`src/rtl/data_mem_ctrl_pkg.sv`:
```
`default_nettype none
// ============================================================================
// Module  : data_mem_ctrl_pkg
// Brief   : Shared widths and FSM state encoding for the data regfile
//           initiator (data_mem_ctrl) and its request FIFO.
// Revision: 1.0 - initial release
// ============================================================================
package data_mem_ctrl_pkg;

  // Data word width of the regfile.
  localparam int DMC_DATA_WIDTH     = 16;
  // Regfile address width (2**DMC_DATA_MEM_WIDTH words).
  localparam int DMC_DATA_MEM_WIDTH = 4;
  // Request FIFO depth (power of two, at least 2).
  localparam int DMC_QDEPTH         = 2;

  // Controller FSM states, 2-bit encoding.
  typedef enum logic [1:0] {
    ST_IDLE  = 2'd0,
    ST_ISSUE = 2'd1,
    ST_WAIT  = 2'd2,
    ST_RESP  = 2'd3
  } state_t;

endpackage : data_mem_ctrl_pkg
`default_nettype wire

```
`src/rtl/data_mem_ctrl_req_fifo.sv`:
```
`default_nettype none
// ============================================================================
// Module  : data_mem_ctrl_req_fifo
// Brief   : Small synchronous request FIFO. Occupancy is tracked by read and
//           write pointers carrying one extra wrap bit, so full and empty are
//           told apart without a separate counter.
// Revision: 1.0 - initial release
// ============================================================================
module data_mem_ctrl_req_fifo #(
  parameter int WIDTH = 21,
  parameter int DEPTH = 2
) (
  input  logic             clk,
  input  logic             rst_n,
  input  logic             i_push,
  input  logic [WIDTH-1:0] i_wdata,
  input  logic             i_pop,
  output logic [WIDTH-1:0] o_rdata,
  output logic             o_full,
  output logic             o_empty
);

  localparam int PW = $clog2(DEPTH);

  logic [PW:0]      r_wptr;
  logic [PW:0]      r_rptr;
  logic [WIDTH-1:0] r_mem [DEPTH];
  logic             w_push;
  logic             w_pop;

  // Guarded strobes: a push into a full FIFO or a pop from an empty one is ignored.
  assign w_push = i_push & ~o_full;
  assign w_pop  = i_pop  & ~o_empty;

  assign o_empty = (r_wptr == r_rptr);
  assign o_full  = (r_wptr[PW] != r_rptr[PW]) && (r_wptr[PW-1:0] == r_rptr[PW-1:0]);
  assign o_rdata = r_mem[r_rptr[PW-1:0]];

  // Pointer update; reset empties the queue by realigning the pointers.
  always_ff @(posedge clk) begin
    if (!rst_n) begin
      r_wptr <= '0;
      r_rptr <= '0;
    end else begin
      if (w_push) r_wptr <= r_wptr + {{PW{1'b0}}, 1'b1};
      if (w_pop)  r_rptr <= r_rptr + {{PW{1'b0}}, 1'b1};
    end
  end

  // Entry storage; contents are only observed while the pointers say non-empty.
  always_ff @(posedge clk) begin
    if (w_push) r_mem[r_wptr[PW-1:0]] <= i_wdata;
  end

endmodule : data_mem_ctrl_req_fifo
`default_nettype wire

```
`src/rtl/data_mem_ctrl.sv`:
```
`default_nettype none
// ============================================================================
// Module  : data_mem_ctrl
// Brief   : Load/store initiator for the data register file. Requests from
//           the core are queued, issued one at a time to the regfile pins and
//           answered in order on a valid/ready response channel.
// Revision: 1.0 - initial release
// ============================================================================
module data_mem_ctrl
  import data_mem_ctrl_pkg::*;
#(
  parameter int DATA_WIDTH = DMC_DATA_WIDTH,
  parameter int ADDR_WIDTH = DMC_DATA_MEM_WIDTH,
  parameter int QDEPTH     = DMC_QDEPTH
) (
  input  logic                  clk,
  input  logic                  rst_n,
  input  logic                  i_req_valid,
  output logic                  o_req_ready,
  input  logic                  i_req_we,
  input  logic [ADDR_WIDTH-1:0] i_req_addr,
  input  logic [DATA_WIDTH-1:0] i_req_wdata,
  output logic                  o_rsp_valid,
  input  logic                  i_rsp_ready,
  output logic                  o_rsp_is_write,
  output logic [DATA_WIDTH-1:0] o_rsp_rdata,
  output logic [ADDR_WIDTH-1:0] o_mem_address,
  output logic [DATA_WIDTH-1:0] o_mem_data_in,
  output logic                  o_mem_mode,
  input  logic [DATA_WIDTH-1:0] i_mem_data_out,
  output logic                  o_busy
);

  localparam int ENTRY_W = 1 + ADDR_WIDTH + DATA_WIDTH;

  logic                  w_push;
  logic                  w_pop;
  logic                  w_full;
  logic                  w_empty;
  logic [ENTRY_W-1:0]    w_head;
  logic                  w_head_we;
  logic [ADDR_WIDTH-1:0] w_head_addr;
  logic [DATA_WIDTH-1:0] w_head_wdata;

  state_t                r_state;
  logic                  r_cmd_we;
  logic [ADDR_WIDTH-1:0] r_mem_address;
  logic [DATA_WIDTH-1:0] r_mem_data_in;
  logic                  r_mem_mode;
  logic                  r_rsp_valid;
  logic                  r_rsp_is_write;
  logic [DATA_WIDTH-1:0] r_rsp_rdata;

  // Accept whenever there is room; the head is only taken while the FSM is idle.
  assign w_push = i_req_valid & ~w_full;
  assign w_pop  = (r_state == ST_IDLE) & ~w_empty;

  assign {w_head_we, w_head_addr, w_head_wdata} = w_head;

  data_mem_ctrl_req_fifo #(
    .WIDTH (ENTRY_W),
    .DEPTH (QDEPTH)
  ) u_req_fifo (
    .clk     (clk),
    .rst_n   (rst_n),
    .i_push  (w_push),
    .i_wdata ({i_req_we, i_req_addr, i_req_wdata}),
    .i_pop   (w_pop),
    .o_rdata (w_head),
    .o_full  (w_full),
    .o_empty (w_empty)
  );

  // Command sequencer. The regfile pins are loaded on the IDLE->ISSUE edge so
  // the regfile samples them at the end of ISSUE; its read data then appears
  // during WAIT and is captured on the WAIT->RESP edge. Write enable is high
  // for the ISSUE cycle only. Address and data stay put until the next command.
  always_ff @(posedge clk) begin
    if (!rst_n) begin
      r_state        <= ST_IDLE;
      r_cmd_we       <= 1'b0;
      r_mem_address  <= '0;
      r_mem_data_in  <= '0;
      r_mem_mode     <= 1'b0;
      r_rsp_valid    <= 1'b0;
      r_rsp_is_write <= 1'b0;
      r_rsp_rdata    <= '0;
    end else begin
      case (r_state)
        ST_IDLE: begin
          if (!w_empty) begin
            r_cmd_we      <= w_head_we;
            r_mem_address <= w_head_addr;
            r_mem_data_in <= w_head_wdata;
            r_mem_mode    <= w_head_we;
            r_state       <= ST_ISSUE;
          end
        end
        ST_ISSUE: begin
          r_mem_mode <= 1'b0;
          r_state    <= ST_WAIT;
        end
        ST_WAIT: begin
          r_rsp_rdata    <= r_cmd_we ? '0 : i_mem_data_out;
          r_rsp_is_write <= r_cmd_we;
          r_rsp_valid    <= 1'b1;
          r_state        <= ST_RESP;
        end
        ST_RESP: begin
          if (i_rsp_ready) begin
            r_rsp_valid <= 1'b0;
            r_state     <= ST_IDLE;
          end
        end
        default: r_state <= ST_IDLE;
      endcase
    end
  end

  assign o_req_ready    = ~w_full;
  assign o_rsp_valid    = r_rsp_valid;
  assign o_rsp_is_write = r_rsp_is_write;
  assign o_rsp_rdata    = r_rsp_rdata;
  assign o_mem_address  = r_mem_address;
  assign o_mem_data_in  = r_mem_data_in;
  assign o_mem_mode     = r_mem_mode;
  assign o_busy         = (r_state != ST_IDLE) | ~w_empty;

endmodule : data_mem_ctrl
`default_nettype wire
```
`config.mk`:
```
export PLATFORM = ihp-sg13g2
export DESIGN_NAME = data_mem_ctrl
export DESIGN_NICKNAME = d
export VERILOG_FILES = /design/src/rtl/data_mem_ctrl_pkg.sv /design/src/rtl/data_mem_ctrl_req_fifo.sv /design/src/rtl/data_mem_ctrl.sv
export SDC_FILE = /design/constraint.sdc
export NUM_CORES = 1
export LEC_CHECK = 0
export BUFFER_PORTS_ARGS = -buffer_cell sg13g2_buf_4
export CORE_ASPECT_RATIO = 1.2
export CORE_MARGIN = 22
export CORE_UTILIZATION = 50
export CTS_BUF_LIST = sg13g2_buf_16
export DETAILED_ROUTE_END_ITERATION = 8
export PLACE_DENSITY_LB_ADDON = 0.2
export SLEW_MARGIN = 5
export SYNTH_ARGS = -nofsm -noshare
export SYNTH_HDL_FRONTEND = slang
export SYNTH_HIERARCHICAL = 1
export SYNTH_SLANG_ARGS = --single-unit
```
`constraint.sdc`:
```
create_clock -name clk -period 1.4 [get_ports clk]
set_clock_uncertainty 0.1 [all_clocks]
set_input_delay 0.14 -clock clk [delete_from_list [all_inputs] [get_ports clk]]
set_output_delay 0.14 -clock clk [all_outputs]
set_load 0.03 [all_outputs]
```
==> metrics.cfg <==
[synth]
ys_ff_latch = 89
synthMuxAreaShare_pct = 16.79
syn_avg_cell_area_um2 = 21.39
syn_area_um2 = 7274
synthSimpleGateAreaFrac_pct = 12.10
netlist.area_leader.share_pct = 59.94
yosysUniqueCellTypes = 24
yosys.area_share.xor_xnor_pct = 0.5987
synth_comb_area_leader = multiplexers
synth_ff_type = dfrbpq_1
yosys.area.top_type = dfrbpq_1
ys_seq_area_share_pct = 59.94
yosys-top-cells-area = dfrbpq_1, mux2_1, a21oi_1
synth_compound_gate_area_share_pct = 6.535
synthCells = 340
ys_warn_count = 4

[global_route]
antenna_found_initial = 0
grt_max_degree = 17
grt_usage_pct = 6.652
grt_pass1_vias = 3080
grt-ovfl-total = 0
grt_first_pass_wirelength_um = 20170

[status]
status = finished with violations
failed_checks = fanout limit

[worst_hold_path]
hold_class = input port to flip-flop
whs_path_depth = 2

[detailed_routing]
drc = 0
avgRoutedWirePerCell_um = 23.16
wl_um = 13370
ant_nets = 0
viasPerCell = 5.125
vias = 2957
drt-pass1-iter-count = 4
drt_iter0_drc = 89

[floorplan]
io_pins = 82
coreArea_um2 = 14130
start_util_pct = 51.49
die_w_um = 154.1
dieArea_um2 = 27140
die_h_um = 176.1
num_rows = 34
nWellTaps = 0

[cts]
clk_pin_slew_ns = 0.02
cts_buffers = 17
cts.path.max_buffers = 2
cts_sinks = 89
tritoncts = done
clk_latency_ns = 0.22
htree_levels = 4
clock-root-buffer = buf_16

[layout]
antennaDiodeCount = 0
syn_to_final_growth_pct = 44.18
fin_cells = 577
final_cell_mix = tiehi, dfrbpq_1, buf_4
drive_gt1_share_pct = 21.66
fin_nets = 613
final_common_cell = tiehi
finish.instance_area_um2 = 10490

[worst_setup_path]
worst-path-max-fanout = 8
end_kind = flip-flop
crit_buf_inv = 3
critPathMaxStageDelay_ns = 0.19
crit_chain = xor2_1 > nor2_2 > nor3_2 > buf_1 > buf_2 > buf_2 > nand2_1 > a21oi_1
cp-start-kind = flip-flop
cpLargestDelayFamily = buffers and inverters
criticalPathCategory = flip-flop to flip-flop
cpMostUsedCell = buf_2
critPathArrivalTime_ns = 1.31
slowest_stage = dfrbpq_1
cp.required_ns = 1.39
rr_worst_depth = 8
cp_num_cells = 8

[place]
io_buffers = 81
dp_hpwl_um = 10140
post_dp_cell_area_um2 = 9175
place.gp.congestion = 0.5582
placed_cells = 522

[pwr]
power_density_nw_per_um2 = 1039
total_power_mw = 10.90
peakVddDrop_uv = 20650
p_leak_nw = 326.8

[sta]
slew_violations = 0
rsz0062_at_grt = yes
finalCritPeriodShare_pct = 94.65
setup_violations = 0
fin_crit_ns = 1.325
max_freq_mhz = 754.6
drv_fanout = 1
hold_violations = 0
worst_pin_slew_ns = 0.1979
relSlewSlack_pct = 92.11

[flow_run]
cap_viol_max_count = 0

## stage by stage
step | hold WS (ns) | setup TNS (ns) | setup slack (ns) | utilization, %
after floorplan | 0.1265 | -0.2402 | -0.01201 | -
after global placement | 0.1834 | 0 | 0.02662 | 64.95
after detailed placement | 0.1881 | -0.1860 | -0.02819 | 64.95
after CTS | 0.0007150 | 0 | 0.01445 | 71.40
after global routing | 0.0008761 | -0.1455 | -0.02778 | 74.24
final | 0.02579 | 0 | 0.07484 | 74.24
## cell type report
cell class / count / area [um2]
timing repair buffer: 147 / 1987
fill: 557 / 3640
clock inverter: 7 / 38.10
sequential: 89 / 4364
multi-input combinational: 219 / 2633
inverter: 9 / 48.99
clock buffer: 17 / 771.1
tie: 89 / 645.9
## worst register-to-register path, stage delays in order (launching register included)
cell and delay (ns):
dfrbpq_1 0.19, xor2_1 0.16, nor2_2 0.09, nor3_2 0.15
buf_1 0.13, buf_2 0.12, buf_2 0.12, nand2_1 0.08
a21oi_1 0.07
## final timing paths
check / from / endpoint / slack (ns)
setup reg to reg: u_req_fifo/r_rptr[0]$_SDFFE_PN0P_ / o_mem_address[0]$_SDFFE_PN0P_ / 0.07
hold / removal: i_req_addr[2] / u_req_fifo/r_mem[0][18]$_DFFE_PP_ / 0.03
hold reg to reg: o_rsp_rdata[5]$_SDFFE_PN0P_ / o_rsp_rdata[5]$_SDFFE_PN0P_ / 0.20
setup / recovery: u_req_fifo/r_rptr[0]$_SDFFE_PN0P_ / o_mem_address[0]$_SDFFE_PN0P_ / 0.07
## cells by family (layout without fill, tap and decap cells)
family / count (synthesis) / count (layout)
mux: 67 / 67
xor+xnor: 3 / 3
other cells: 2 / 89
flops: 89 / 89
simple gates: 97 / 97
buf+inv: 30 / 180
compound gates: 52 / 52
## timing repair
action | CTS | global route
hold buffers | 5 | 19
setup buffers | 1 | 6
hold endpoints to repair | 6 | 20
setup endpoints to repair | 19 | 50
gates resized for setup | 1 | 11
pin swaps | 0 | 3
## report_power, final
part           switching (mW)  internal, mW
clock network           0.773          1.76
logic                    1.34          1.75
registers               0.405          4.87
## cell usage after synthesis (all sizes together) (2+ instances only)
master  number
nand2b      22
nor2b        3
o21ai        6
tiehi        2
inv          9
nor2         2
nand3        6
xor2         2
mux2        67
a21oi       45
buf         21
nand3b      17
and2         4
nand2       40
dfrbpq      89
## registers in the layout, summed over array words and instances, names as in the netlist, named ones only
| signal | flops |
|---|---|
| o_mem_address | 4 |
| u_req_fifo/r_wptr | 2 |
| o_mem_mode | 1 |
| r_state | 2 |
| o_rsp_valid | 1 |
| u_req_fifo/r_rptr | 2 |
| u_req_fifo/r_mem | 42 |
| o_rsp_rdata | 16 |
| o_rsp_is_write | 1 |
| r_cmd_we | 1 |
| o_mem_data_in | 16 |
## routing by layer
layer | GRT usage, % | vias to the layer above | wire length [um]
Metal5 | 0 | - | 0
Metal4 | 0 | 0 | 51
Metal3 | 10.10 | 14 | 5693
Metal2 | 17.37 | 1328 | 7621
Metal1 | - | 1615 | -
(Power assumes the default switching activity.)
